The PDK used here is IHP SG13G2 with a modified .lib file: the timing, capacitance and power values were changed, while the .lef, .gds and wire RC files are unchanged. All results below are for the modified .lib, and differ from what the original PDK gives.

$ cat config.mk
export PLATFORM = ihp-sg13g2
export DESIGN_NAME = transpose_pingpong_buf
export DESIGN_NICKNAME = d
export VERILOG_FILES = /design/src/rtl/tpb_pkg.sv /design/src/rtl/tpb_bank.sv /design/src/rtl/transpose_pingpong_buf.sv
export SDC_FILE = /design/constraint.sdc
export NUM_CORES = 2
export LEC_CHECK = 0
export BUFFER_PORTS_ARGS = -buffer_cell sg13g2_buf_2
export CAP_MARGIN = 15
export CORE_MARGIN = 17
export CORE_UTILIZATION = 60
export DETAILED_ROUTE_END_ITERATION = 7
export LIB_FILES = /design/modified/sg13g2_stdcell_typ_1p20V_25C.lib
export PLACE_DENSITY = 0.81
export SKIP_CTS_REPAIR_TIMING = 1
export SLEW_MARGIN = 0
export SYNTH_ARGS = -nofsm -noshare
export SYNTH_HDL_FRONTEND = slang
export SYNTH_HIERARCHICAL = 1
export SYNTH_SLANG_ARGS = --single-unit
$ cat constraint.sdc
create_clock -name clk -period 3.3 [get_ports clk]
set_input_delay 0.495 -clock clk [delete_from_list [all_inputs] [get_ports clk]]
set_output_delay 0.495 -clock clk [all_outputs]
set_load 0.02 [all_outputs]
$ cat src/rtl/tpb_pkg.sv
// Shared constants, index-width helper and read FSM state type for the transpose ping-pong buffer.
// Optional block counter is enabled by defining TRANSPOSE_PINGPONG_BUF_BLKCNT_EN.
package tpb_pkg;

   localparam int unsigned DefDataW = 25;
   localparam int unsigned DefN     = 8;

   // Address width of one N x N bank.
   function automatic int unsigned idx_w(input int unsigned n);
      return $clog2(n * n);
   endfunction

   typedef enum logic {
      StIdle,
      StStream
   } rd_state_e;

endpackage

$ cat src/rtl/tpb_bank.sv
// One N*N word storage bank: synchronous write port, asynchronous read port, contents not reset.
// Part of transpose_pingpong_buf (optional TRANSPOSE_PINGPONG_BUF_BLKCNT_EN does not affect this file).
module tpb_bank
   import tpb_pkg::*;
#(
   parameter int unsigned DATA_W = DefDataW,
   parameter int unsigned N      = DefN,
   localparam int unsigned IW    = idx_w(N)
) (
   input  logic              clk,
   input  logic              we,
   input  logic [IW-1:0]     waddr,
   input  logic [DATA_W-1:0] wdata,
   input  logic [IW-1:0]     raddr,
   output logic [DATA_W-1:0] rdata
);

   logic [DATA_W-1:0] mem [N*N];

   always_ff @(posedge clk) begin
      if (we) begin
         mem[waddr] <= wdata;
      end
   end

   assign rdata = mem[raddr];

endmodule

$ cat src/rtl/transpose_pingpong_buf.sv
// Two-bank N x N block buffer: row-major writes, row- or column-major registered read-out.
// Define TRANSPOSE_PINGPONG_BUF_BLKCNT_EN to add the 16-bit blk_cnt output.
module transpose_pingpong_buf
   import tpb_pkg::*;
#(
   parameter int unsigned DATA_W = DefDataW,
   parameter int unsigned N      = DefN
) (
   input  logic              clk,
   input  logic              rst_n,
   input  logic              s_valid,
   output logic              s_ready,
   input  logic [DATA_W-1:0] s_data,
   input  logic              transpose,
   output logic              m_valid,
   input  logic              m_ready,
   output logic [DATA_W-1:0] m_data,
   output logic              m_last
`ifdef TRANSPOSE_PINGPONG_BUF_BLKCNT_EN
   ,
   output logic [15:0]       blk_cnt
`endif
);

   localparam int unsigned IW = idx_w(N);
   localparam int unsigned HW = IW / 2;
   // N*N is a power of two, so the last index is all ones.
   localparam logic [IW-1:0] LastIdx = '1;

   logic [1:0]        full_q, full_d;
   logic              wr_bank_q, rd_bank_q;
   logic [IW-1:0]     w_q, r_q;
   logic              tr_q;
   rd_state_e         state_q;
   logic              m_valid_q, m_last_q;
   logic [DATA_W-1:0] m_data_q;

   logic              wr_en, wr_done, load_en, rd_done;
   logic [IW-1:0]     rd_addr;
   logic [DATA_W-1:0] rdata [2];
   logic [DATA_W-1:0] rd_word;

   assign s_ready = ~full_q[wr_bank_q];
   assign wr_en   = s_valid & s_ready;
   assign wr_done = wr_en & (w_q == LastIdx);
   assign load_en = ~m_valid_q | m_ready;
   assign rd_done = (state_q == StStream) & load_en & (r_q == LastIdx);

   // Transposed read: swap the row and column halves of the index.
   assign rd_addr = tr_q ? {r_q[HW-1:0], r_q[IW-1:HW]} : r_q;
   assign rd_word = rdata[rd_bank_q];

   for (genvar b = 0; b < 2; b++) begin : g_bank
      tpb_bank #(
         .DATA_W(DATA_W),
         .N     (N)
      ) u_bank (
         .clk  (clk),
         .we   (wr_en & (wr_bank_q == 1'(b))),
         .waddr(w_q),
         .wdata(s_data),
         .raddr(rd_addr),
         .rdata(rdata[b])
      );
   end

   // Write completion and read completion always target different banks.
   always_comb begin
      full_d = full_q;
      if (wr_done) full_d[wr_bank_q] = 1'b1;
      if (rd_done) full_d[rd_bank_q] = 1'b0;
   end

   always_ff @(posedge clk or negedge rst_n) begin
      if (!rst_n) begin
         full_q    <= '0;
         w_q       <= '0;
         wr_bank_q <= 1'b0;
      end else begin
         full_q <= full_d;
         if (wr_en) begin
            w_q <= w_q + 1'b1;
            if (wr_done) wr_bank_q <= ~wr_bank_q;
         end
      end
   end

   always_ff @(posedge clk or negedge rst_n) begin
      if (!rst_n) begin
         state_q   <= StIdle;
         r_q       <= '0;
         rd_bank_q <= 1'b0;
         tr_q      <= 1'b0;
         m_valid_q <= 1'b0;
         m_last_q  <= 1'b0;
         m_data_q  <= '0;
      end else begin
         unique case (state_q)
            StIdle: begin
               if (load_en) begin
                  m_valid_q <= 1'b0;
                  m_last_q  <= 1'b0;
               end
               if (full_q[rd_bank_q]) begin
                  state_q <= StStream;
                  tr_q    <= transpose;
               end
            end
            StStream: begin
               if (load_en) begin
                  m_data_q  <= rd_word;
                  m_valid_q <= 1'b1;
                  m_last_q  <= (r_q == LastIdx);
                  r_q       <= r_q + 1'b1;
                  if (r_q == LastIdx) begin
                     rd_bank_q <= ~rd_bank_q;
                     tr_q      <= transpose;
                     // Continue without a bubble only if the other bank is already loaded.
                     if (!full_q[~rd_bank_q]) state_q <= StIdle;
                  end
               end
            end
         endcase
      end
   end

   assign m_valid = m_valid_q;
   assign m_last  = m_last_q;
   assign m_data  = m_data_q;

`ifdef TRANSPOSE_PINGPONG_BUF_BLKCNT_EN
   logic [15:0] blk_cnt_q;

   always_ff @(posedge clk or negedge rst_n) begin
      if (!rst_n) begin
         blk_cnt_q <= '0;
      end else if (m_valid_q && m_ready && m_last_q) begin
         blk_cnt_q <= blk_cnt_q + 16'd1;
      end
   end

   assign blk_cnt = blk_cnt_q;
`endif

endmodule

$ cat ihp-sg13g2_excerpts/config.mk
# From ihp-sg13g2/config.mk (excerpt)
# The design's config.mk overrides what is set with ?=.
export DONT_USE_CELLS += \
sg13g2_lgcp_1 \
sg13g2_sighold \
sg13g2_slgcp_1 \
sg13g2_dfrbp_2
export CORE_MARGIN ?= 17.5
export PLACE_DENSITY ?= 0.65
export MIN_ROUTING_LAYER    ?= Metal2
export MAX_ROUTING_LAYER    ?= Metal5
$ cat ihp-sg13g2_excerpts/tech.lef
# From ihp-sg13g2/lef/sg13g2_tech.lef (excerpt)
LAYER Metal1
  TYPE ROUTING ;
  DIRECTION HORIZONTAL ;
  PITCH 0.42 ;
  WIDTH 0.16 ;
END Metal1
LAYER Metal2
  TYPE ROUTING ;
  DIRECTION VERTICAL ;
  PITCH 0.48 ;
  WIDTH 0.20 ;
END Metal2
LAYER Metal3
  TYPE ROUTING ;
  DIRECTION HORIZONTAL ;
  PITCH 0.42 ;
  WIDTH 0.20 ;
END Metal3
LAYER Metal4
  TYPE ROUTING ;
  DIRECTION VERTICAL ;
  PITCH 0.48 ;
  WIDTH 0.20 ;
END Metal4
LAYER Metal5
  TYPE ROUTING ;
  DIRECTION HORIZONTAL ;
  PITCH 0.42 ;
  WIDTH 0.20 ;
END Metal5
# From ihp-sg13g2/lef/sg13g2_stdcell.lef (excerpt)
SITE CoreSite
  CLASS CORE ;
  SIZE 0.48 BY 3.78 ;
END CoreSite
$ cat ihp-sg13g2_excerpts/setRC.tcl
# From ihp-sg13g2/setRC.tcl (excerpt)
# Resistance in kohm and capacitance in pF, per um of wire. Final timing uses extracted values instead.
set_layer_rc -layer Metal2 -resistance 2.53519E-03 -capacitance 1.69121E-04
set_layer_rc -layer Metal3 -resistance 1.54329E-03 -capacitance 1.82832E-04
set_layer_rc -layer Metal4 -resistance 6.31424E-04 -capacitance 1.66454E-04
set_layer_rc -layer Metal5 -resistance 6.84051E-04 -capacitance 8.57431E-05
set_wire_rc -signal -resistance 2.07259E-03 -capacitance 1.73072E-04
set_wire_rc -clock -resistance 2.48603E-03 -capacitance 1.44812E-04
$ cat ihp-sg13g2_excerpts/modified/cells.lib
/* modified .lib (not the original values) */
/* Excerpt of the modified library that the flow read. Cells: for some kinds of gate, the type with
   the most total area after synthesis. It also covers part of the worst setup path after synthesis.
   Delay tables are given for some arcs of that path, cut to the rows and columns near its slews and
   loads. Of an arc's conditions, only those that set its delay on the path are kept. Further tables
   are examples, with their first few index points only. Other cells, attributes and tables are
   omitted. */
/* /design/modified/sg13g2_stdcell_typ_1p20V_25C.lib (modified) */
library (sg13g2_stdcell_typ_1p20V_25C) {
  delay_model : table_lookup;
  capacitive_load_unit (1,pf);
  leakage_power_unit : "1pW";
  time_unit : "1ns";
  voltage_unit : "1V";
  nom_voltage : 1.2;
  power_lut_template (POWER_7x7ds1) {
    variable_1 : input_transition_time;
    variable_2 : total_output_net_capacitance;
  }
  lu_table_template (TIMING_DELAY_7x7ds1) {
    variable_1 : input_net_transition;
    variable_2 : total_output_net_capacitance;
  }
  power_lut_template (passive_POWER_7x1ds1) {
    variable_1 : input_transition_time;
  }
  cell (sg13g2_a22oi_1) {
    area : 10.8486;
    cell_leakage_power : 320.778;
    pin (Y) {
      direction : "output";
      function : "!((A1*A2)+(B1*B2))";
      max_capacitance : 0.3;
      timing () {
        related_pin : "A1";
        timing_sense : negative_unate;
        timing_type : combinational;
        cell_rise (TIMING_DELAY_7x7ds1) {
          index_1 ("0.0186, 0.0966");
          index_2 ("0.001, 0.0234");
          values ( \
            "0.0454233, 0.155862", \
            "0.0689035, 0.183839" \
          );
        }
      }
    }
    pin (A1) {
      direction : "input";
      capacitance : 0.0030105;
    }
    pin (A2) {
      direction : "input";
      capacitance : 0.00300282;
    }
    pin (B1) {
      direction : "input";
      capacitance : 0.00294673;
    }
    pin (B2) {
      direction : "input";
      capacitance : 0.00292493;
    }
  }
  cell (sg13g2_and2_1) {
    area : 9.072;
    cell_leakage_power : 188.526;
    pin (X) {
      direction : "output";
      function : "(A*B)";
      max_capacitance : 0.3;
      timing () {
        related_pin : "A";
        timing_sense : positive_unate;
        timing_type : combinational;
        cell_rise (TIMING_DELAY_7x7ds1) {
          index_1 ("0.0186, 0.0966");
          index_2 ("0.001, 0.0234, 0.039");
          values ( \
            "0.0470712, 0.0959082, 0.126937", \
            "0.0699259, 0.119454, 0.150429" \
          );
        }
      }
    }
    pin (A) {
      direction : "input";
      capacitance : 0.0020849;
    }
    pin (B) {
      direction : "input";
      capacitance : 0.00207962;
    }
  }
  cell (sg13g2_buf_4) {
    area : 14.5152;
    pin (X) {
      direction : "output";
      function : "A";
      max_capacitance : 1.2;
      timing () {
        related_pin : "A";
        timing_sense : positive_unate;
        timing_type : combinational;
        cell_fall (TIMING_DELAY_7x7ds1) {
          index_1 ("0.0186, 0.0966");
          index_2 ("0.001, 0.0936, 0.156");
          values ( \
            "0.0830513, 0.168439, 0.215538", \
            "0.132794, 0.219523, 0.266831" \
          );
        }
      }
    }
    pin (A) {
      direction : "input";
      capacitance : 0.00340598;
    }
  }
  cell (sg13g2_buf_8) {
    area : 23.5872;
    cell_leakage_power : 928.205;
    pin (X) {
      direction : "output";
      function : "A";
      max_capacitance : 2.4;
      timing () {
        related_pin : "A";
        timing_sense : positive_unate;
        timing_type : combinational;
        cell_rise (TIMING_DELAY_7x7ds1) {
          index_1 ("0.0186, 0.0966, 0.174");
          index_2 ("0.001, 0.1872");
          values ( \
            "0.0743076, 0.171186", \
            "0.124592, 0.223034", \
            "0.157307, 0.25836" \
          );
        }
      }
      internal_power () {
        related_pin : "A";
        rise_power (POWER_7x7ds1) {
          index_1 ("0.0186, 0.0966");
          index_2 ("0.001, 0.1872, 0.312");
          values ( \
            "0.0206674, 0.0230311, 0.0231506", \
            "0.0202602, 0.0218958, 0.0224614" \
          );
        }
      }
    }
    pin (A) {
      direction : "input";
      capacitance : 0.00788052;
    }
  }
  cell (sg13g2_dfrbpq_1) {
    area : 48.9888;
    cell_leakage_power : 827.036;
    pin (Q) {
      direction : "output";
      function : "IQ";
      max_capacitance : 0.3;
      timing () {
        related_pin : "CLK";
        timing_sense : non_unate;
        timing_type : rising_edge;
        cell_rise (TIMING_DELAY_7x7ds1) {
          index_1 ("0.0186, 0.0966, 0.174");
          index_2 ("0.001, 0.0234");
          values ( \
            "0.137555, 0.194969", \
            "0.170617, 0.228538", \
            "0.193206, 0.25102" \
          );
        }
      }
    }
    pin (CLK) {
      direction : "input";
      capacitance : 0.00216035;
      internal_power () {
        rise_power (passive_POWER_7x1ds1) {
          index_1 ("0.0186, 0.0966, 0.174");
          values ( \
            "0.00662808, 0.0063963, 0.00641214" \
          );
        }
      }
    }
    pin (D) {
      direction : "input";
      capacitance : 0.0011073;
    }
    pin (RESET_B) {
      direction : "input";
      capacitance : 0.00396759;
    }
    ff (IQ,IQN) {
      clear : "RESET_B'";
      clocked_on : "CLK";
      next_state : "D";
    }
  }
  cell (sg13g2_inv_1) {
    area : 5.4432;
    cell_leakage_power : 86.3144;
    pin (Y) {
      direction : "output";
      function : "!(A)";
      max_capacitance : 0.3;
      timing () {
        related_pin : "A";
        timing_sense : negative_unate;
        timing_type : combinational;
        cell_fall (TIMING_DELAY_7x7ds1) {
          index_1 ("0.0186, 0.0966");
          index_2 ("0.001, 0.0234");
          values ( \
            "0.0212757, 0.0771986", \
            "0.0424621, 0.1261" \
          );
        }
      }
    }
    pin (A) {
      direction : "input";
      capacitance : 0.00212191;
    }
  }
  cell (sg13g2_mux2_1) {
    area : 18.144;
    cell_leakage_power : 364.582;
    pin (X) {
      direction : "output";
      function : "(!S*A0)+(S*A1)";
      max_capacitance : 0.3;
      timing () {
        related_pin : "S";
        timing_sense : negative_unate;
        timing_type : combinational;
        when : "(A0 * !A1)";
        cell_rise (TIMING_DELAY_7x7ds1) {
          index_1 ("0.0186, 0.0966, 0.174");
          index_2 ("0.001, 0.0234");
          values ( \
            "0.123651, 0.19774", \
            "0.159283, 0.233484", \
            "0.181443, 0.255616" \
          );
        }
      }
      internal_power () {
        related_pin : "S";
        rise_power (POWER_7x7ds1) {
          index_1 ("0.0186, 0.0966, 0.174");
          index_2 ("0.001, 0.0234");
          values ( \
            "0.00825986, 0.00860621", \
            "0.00817674, 0.00850552", \
            "0.00814835, 0.0084127" \
          );
        }
      }
    }
    pin (A0) {
      direction : "input";
      capacitance : 0.00191858;
    }
    pin (A1) {
      direction : "input";
      capacitance : 0.00199038;
    }
    pin (S) {
      direction : "input";
      capacitance : 0.00348471;
    }
  }
  cell (sg13g2_nand2_1) {
    area : 7.2576;
    cell_leakage_power : 188.49;
    pin (Y) {
      direction : "output";
      function : "!(A*B)";
      max_capacitance : 0.3;
    }
    pin (A) {
      direction : "input";
      capacitance : 0.00207787;
    }
    pin (B) {
      direction : "input";
      capacitance : 0.00214425;
    }
  }
  cell (sg13g2_nand2b_2) {
    area : 14.5152;
    pin (Y) {
      direction : "output";
      function : "!(!A_N*B)";
      max_capacitance : 0.6;
      timing () {
        related_pin : "A_N";
        timing_sense : positive_unate;
        timing_type : combinational;
        cell_fall (TIMING_DELAY_7x7ds1) {
          index_1 ("0.0186, 0.0966, 0.174");
          index_2 ("0.001, 0.0468");
          values ( \
            "0.0842136, 0.188233", \
            "0.122387, 0.226631", \
            "0.148539, 0.254066" \
          );
        }
      }
    }
    pin (A_N) {
      direction : "input";
      capacitance : 0.00158377;
    }
    pin (B) {
      direction : "input";
      capacitance : 0.00404328;
    }
  }
  cell (sg13g2_nand3_1) {
    area : 9.072;
    pin (Y) {
      direction : "output";
      function : "!(A*B*C)";
      max_capacitance : 0.3;
      timing () {
        related_pin : "C";
        timing_sense : negative_unate;
        timing_type : combinational;
        cell_fall (TIMING_DELAY_7x7ds1) {
          index_1 ("0.0186, 0.0966");
          index_2 ("0.001, 0.0234, 0.039");
          values ( \
            "0.0571511, 0.192513, 0.285443", \
            "0.0828929, 0.223763, 0.317191" \
          );
        }
      }
    }
    pin (A) {
      direction : "input";
      capacitance : 0.00207343;
    }
    pin (B) {
      direction : "input";
      capacitance : 0.00216683;
    }
    pin (C) {
      direction : "input";
      capacitance : 0.002145;
    }
  }
  cell (sg13g2_nor2_1) {
    area : 7.2576;
    cell_leakage_power : 140.97;
    pin (Y) {
      direction : "output";
      function : "!(A+B)";
      max_capacitance : 0.3;
    }
    pin (A) {
      direction : "input";
      capacitance : 0.00252376;
    }
    pin (B) {
      direction : "input";
      capacitance : 0.00242282;
    }
  }
  cell (sg13g2_nor3_1) {
    area : 9.072;
    pin (Y) {
      direction : "output";
      function : "!(A+B+C)";
      max_capacitance : 0.3;
      timing () {
        related_pin : "B";
        timing_sense : negative_unate;
        timing_type : combinational;
        cell_rise (TIMING_DELAY_7x7ds1) {
          index_1 ("0.0186, 0.0966, 0.174");
          index_2 ("0.001, 0.0234");
          values ( \
            "0.0506434, 0.191817", \
            "0.0685029, 0.212215", \
            "0.0798203, 0.230844" \
          );
        }
      }
    }
    pin (A) {
      direction : "input";
      capacitance : 0.00249911;
    }
    pin (B) {
      direction : "input";
      capacitance : 0.00250848;
    }
    pin (C) {
      direction : "input";
      capacitance : 0.00240597;
    }
  }
  cell (sg13g2_o21ai_1) {
    area : 9.072;
    cell_leakage_power : 282.407;
    pin (Y) {
      direction : "output";
      function : "!((A1+A2)*B1)";
      max_capacitance : 0.3;
      timing () {
        related_pin : "A1";
        timing_sense : negative_unate;
        timing_type : combinational;
        cell_rise (TIMING_DELAY_7x7ds1) {
          index_1 ("0.0186, 0.0966");
          index_2 ("0.001, 0.0234");
          values ( \
            "0.0895676, 0.29966", \
            "0.127767, 0.343083" \
          );
        }
      }
    }
    pin (A1) {
      direction : "input";
      capacitance : 0.00232637;
    }
    pin (A2) {
      direction : "input";
      capacitance : 0.00230501;
    }
    pin (B1) {
      direction : "input";
      capacitance : 0.00221464;
    }
  }
  cell (sg13g2_or2_1) {
    area : 9.072;
    cell_leakage_power : 306.77;
    pin (X) {
      direction : "output";
      function : "(A+B)";
      max_capacitance : 0.3;
      timing () {
        related_pin : "A";
        timing_sense : positive_unate;
        timing_type : combinational;
        cell_rise (TIMING_DELAY_7x7ds1) {
          index_1 ("0.0186, 0.0966, 0.174");
          index_2 ("0.001, 0.0234");
          values ( \
            "0.069331, 0.150479", \
            "0.115042, 0.196834", \
            "0.144521, 0.227383" \
          );
        }
      }
    }
    pin (A) {
      direction : "input";
      capacitance : 0.00190094;
    }
    pin (B) {
      direction : "input";
      capacitance : 0.00176878;
    }
  }
  cell (sg13g2_tiehi) {
    area : 7.2576;
    cell_leakage_power : 108.003;
    pin (L_HI) {
      direction : "output";
      function : "1";
    }
  }
  cell (sg13g2_xnor2_1) {
    area : 14.5152;
    cell_leakage_power : 432.383;
    pin (Y) {
      direction : "output";
      function : "!(A^B)";
      max_capacitance : 0.3;
      timing () {
        related_pin : "A";
        timing_sense : non_unate;
        timing_type : combinational;
        cell_rise (TIMING_DELAY_7x7ds1) {
          index_1 ("0.0186, 0.0966, 0.174");
          index_2 ("0.001, 0.0234, 0.039");
          values ( \
            "0.069627, 0.238611, 0.353724", \
            "0.10488, 0.279786, 0.395365", \
            "0.12678, 0.31535, 0.431927" \
          );
        }
      }
    }
    pin (A) {
      direction : "input";
      capacitance : 0.00573423;
    }
    pin (B) {
      direction : "input";
      capacitance : 0.00519008;
    }
  }
}
The following results are with the modified .lib, not the original.
# --- Cells and area after synthesis, for the excerpt's cell types ---
synth_cell_usage:
  columns: ["cell", "n", "total_area_um2"]
  rows:
  - ["dfrbpq_1", 3245, 158968.7]
  - ["mux2_1", 3290, 59693.8]
  - ["buf_8", 471, 11109.6]
  - ["a22oi_1", 186, 2017.8]
  - ["buf_4", 135, 1959.6]
  - ["o21ai_1", 190, 1723.7]
  - ["nor2_1", 156, 1132.2]
  - ["or2_1", 116, 1052.4]
  - ["nand2_1", 74, 537.1]
  - ["and2_1", 42, 381.0]
  - ["nand3_1", 26, 235.9]
  - ["xnor2_1", 12, 174.2]
  - ["nor3_1", 19, 172.4]
  - ["inv_1", 30, 163.3]
  - ["nand2b_2", 11, 159.7]
  - ["tiehi", 2, 14.5]
  - ["other types (21)", 1594, 40072.8]
  - ["total", 9599, 279568.4]

# --- Slew, load and delay along the worst setup path after synthesis ---
# OpenSTA, ideal clock, no wires.
synth_launch:
  kind: "input -> register"
  input_arrival_ns: 0.4950
synth_arcs:
  columns: ["cell", "arc", "edge_in_out", "in_slew_ns", "fanout", "output_load_pF", "cell_delay_ns"]
  rows:
  - ["inv_1", "A->Y", "rise->fall", 0.0000, 3, 0.0074, 0.0303]
  - ["nor3_1", "B->Y", "fall->rise", 0.0272, 2, 0.0110, 0.1159]
  - ["buf_8", "A->X", "rise->rise", 0.1253, 5, 0.0108, 0.1420]
  - ["nor2b_2", "B_N->Y", "rise->rise", 0.0324, 1, 0.0080, 0.0753]
  - ["buf_8", "A->X", "rise->rise", 0.0375, 7, 0.0172, 0.0949]
  - ["nand3_1", "C->Y", "rise->fall", 0.0306, 1, 0.0033, 0.0749]
  - ["buf_4", "A->X", "fall->fall", 0.0542, 8, 0.0192, 0.1227]
  - ["nand2b_2", "A_N->Y", "fall->fall", 0.0409, 1, 0.0154, 0.1279]
  - ["buf_16", "A->X", "fall->fall", 0.0607, 7, 0.0481, 0.1218]
  - ["buf_16", "A->X", "fall->fall", 0.0350, 10, 0.0345, 0.1022]
  - ["mux2_1", "S->X", "fall->rise", 0.0306, 1, 0.0011, 0.1294]
synth_path_end:
  arrival_time_ns: 1.6323
  required_ns: 3.1963
  slack_ns: 1.5640

The following results are with the modified .lib, not the original.
==> impl_metrics.tcl <==
set metrics [dict create \
    status "complete, but fails checks" \
    violations "max-fanout violations" \
    finalCritPeriodShare 0.933 \
    row_count 180 \
    setup_viol 0 \
    clockBufferDepth 4 \
    grt_first_pass_wirelength_um 878000 \
    yosysMostFrequentCell "mux2_1" \
    power.sequential.fraction 0.435 \
    slew_viol_final 0 \
    critPathKind "reg2reg" \
    ys_ff_latch 3245 \
    synth_xor_area_frac 0.000727 \
    cp-start-kind "flop" \
    dieArea_um2 514000 \
    final_area_um2 323000 \
    taps 0 \
    final_nets 13900 \
    yosys.area_share.simple 0.0193 \
    wl_um 622000 \
    grt_pass1_vias 98200 \
    cts-root-buf "buf_16" \
    wl_metal3_um 286000 \
    synth_comb_area_leader "multiplexers" \
    swShare 0.279 \
    max-slew-margin-rel 0.662 \
    clock_latency_ps 670 \
    numCtsBuffers 487 \
    h-tree-depth 6 \
    r2r-start "tr_q" \
    place_hpwl_um 480000 \
    layout-drive-gt1-share 0.0731 \
    internal_power_mw 65.8 \
    muxShareOfSynthArea 0.324 \
    io-pin-count 58 \
    viasPerCell 6.62 \
    synth_area_leaders "dfrbpq_1 (57%), mux2_1 (21%), mux4_1 (11%)" \
    grt_usage 0.151 \
    cp_common_cell "buf_1" \
    synth_compound_area_frac 0.0175 \
    worstPathRequired_ps 3840 \
    syn_to_final_growth_pct 15.6 \
    min_from "m_ready" \
    setup_tns_ps 0 \
    die_width_um 717 \
    finalClockSkew_ps 17.2 \
    cp_slowest_cell "nor2b_1" \
    worst_slew_pin_slew_ps 848 \
    core_area_um2 464000 \
    die_h_um 717 \
    ys_warn_count 5 \
    max_cap_viol_count 0 \
    yosysSeqAreaShare 0.569 \
    antenna_found_initial 20 \
    initial_core_util 0.602 \
    startpoint "tr_q" \
    vdd_ir_drop_max_uv 9900 \
    drc 0 \
    synth_common_cells "mux2_1 (3290), dfrbpq_1 (3245), mux4_1 (810)" \
    multiInputGateArea_um2 101000 \
    leakage_nw 19800 \
    drtPass1Iterations 7 \
    vias 92200 \
    cpPeakStageDelay_ps 570 \
    portBuffers 57 \
    syn_area_um2 280000 \
    crit_chain "mux2_1 > buf_1 > nor2b_1 > buf_1 > buf_1 > a22oi_1 > nand2_1 > a22oi_1 > o21ai_1 > and2_1 > a21oi_1 > o21ai_1" \
    grt_max_degree 17 \
    avgRoutedWirePerCell_um 44.7 \
    gr-total-overflow 0 \
    synth_flop_cell "dfrbpq_1" \
    hold_class "in2reg" \
    syn_inst 9599 \
    synthDistinctLibCells 37 \
    max_freq_mhz 325 \
    p_clk_frac 0.260 \
    rrSetupSlack_ps 220 \
    gp_congestion 0.553 \
    powerDensity_nw_per_um2 283 \
    drv_fanout 2 \
    post_dp_cell_area_um2 299000 \
    wl_metal2_um 293000 \
    worstPathMaxFanout 8 \
    nFillCells 18000 \
    switching_power_mw 25.5 \
    yosys.area.top_type "dfrbpq_1" \
    cp-end-kind "flop" \
    avgSynthCellArea_um2 29.1 \
    metal4_length_um 37300 \
    drtIter0Drc 6377 \
    comb_power_share 0.305 \
    seq_area_um2 159000 \
    tritoncts "done" \
    clock_sinks 3245 \
    grt_setup_unrepaired "no" \
    hold_viol 0 \
    yosys.area.top_type_share 0.569 \
    path_clk_slew_ps 30 \
    cp.arrival_ps 3620 \
    postRouteAntennaNets 0 \
    fin_crit_ps 3080 \
]
worst paths after layout:
check | to | cells past startpoint
min | m_valid | 3
max in group asynchronous | w_q[1] | 5
min in group asynchronous | m_data[11] | 2
max | m_data[19] | 12
max reg2reg | m_data[19] | 12
min reg2reg | g_bank[0].u_bank/mem[56][22] | 1
layer usage:
layer | GRT usage | share of wire
Metal3 | 0.254 | 0.46
Metal5 | 0.00469 | 0.010
Metal4 | 0.0163 | 0.060
Metal2 | 0.335 | 0.47
power groups by stage:
stage / clock network (mW) / registers [mW] / logic (mW)
3_5_place_dp: 0 / 40.0 / 27.1
6_report: 23.8 / 39.8 / 27.9
3_3_place_gp: 0 / 39.6 / 26.8
5_1_grt: 24.9 / 40.2 / 29.0
4_1_cts: 23.6 / 39.7 / 27.4
2_1_floorplan: 0 / 38.9 / 20.2
flip-flops by register name, summed over array words and instances, names as in the netlist:
name,flops
full_q,2
g_bank.u_bank/mem,3200
m_data,25
m_last,1
m_valid,1
r_q,6
rd_bank_q,1
state_q,1
tr_q,1
w_q,6
wr_bank_q,1
cell families after synthesis:
kind of cell,after synthesis
multiplexers,4100
flip-flops,3245
buffers and inverters,1149
AND/OR/NAND/NOR,601
AO/OA/AOI/OAI,488
XOR/XNOR,14
other,2
worst max-delay path: cells and delay by family, from the launching register on:
kind	cells	cell delay (ps)
buffers and inverters	3	1010
AND/OR/NAND/NOR	3	770
AO/OA/AOI/OAI	5	580
multiplexers	1	360
flip-flops	1	210
through the flow:
stage / hold slack, ps / power [mW] / std cells / setup slack (ps) / util
3_3_place_gp: 277 / 66.5 / 13400 / 387 / 0.645
2_1_floorplan: 247 / 59.1 / 12800 / 1560 / -
6_report: 217 / 91.4 / 13900 / 220 / 0.696
5_1_grt: 3.15 / 94.1 / 13900 / 154 / 0.696
3_5_place_dp: 284 / 67.2 / 13400 / 363 / 0.645
4_1_cts: -102 / 90.7 / 13900 / 339 / 0.696
layout by cell type (no fill, tap or decap), types with 10 or more instances in the layout:
| cell | count |
|---|---|
| o21ai_1 | 190 |
| and2_1 | 42 |
| nor2b_1 | 20 |
| nand3_1 | 26 |
| buf_16 | 529 |
| nor2_1 | 156 |
| nor3_1 | 19 |
| buf_1 | 1243 |
| or4_1 | 16 |
| xnor2_1 | 12 |
| nand2_1 | 74 |
| a21oi_1 | 86 |
| a221oi_1 | 18 |
| dfrbpq_1 | 3245 |
| buf_8 | 175 |
| nand2b_1 | 43 |
| nand3b_1 | 10 |
| nor4_1 | 36 |
| or2_1 | 116 |
| a22oi_1 | 186 |
| nand2b_2 | 11 |
| buf_2 | 287 |
| mux4_1 | 810 |
| inv_1 | 30 |
| tiehi | 3200 |
| mux2_1 | 3290 |
layout make-up:
cell class / count / share of cell area
Sequential cell: 3245 / 0.492
Multi-Input combinational cell: 5203 / 0.313
Clock buffer: 530 / 0.0743
Tie cell: 3200 / 0.0718
Timing Repair Buffer: 1709 / 0.0489
Inverter: 30 / 0.000505
Antenna cell: 2 / 0.0000337
No activity file was read; power rests on OpenSTA's default activity.
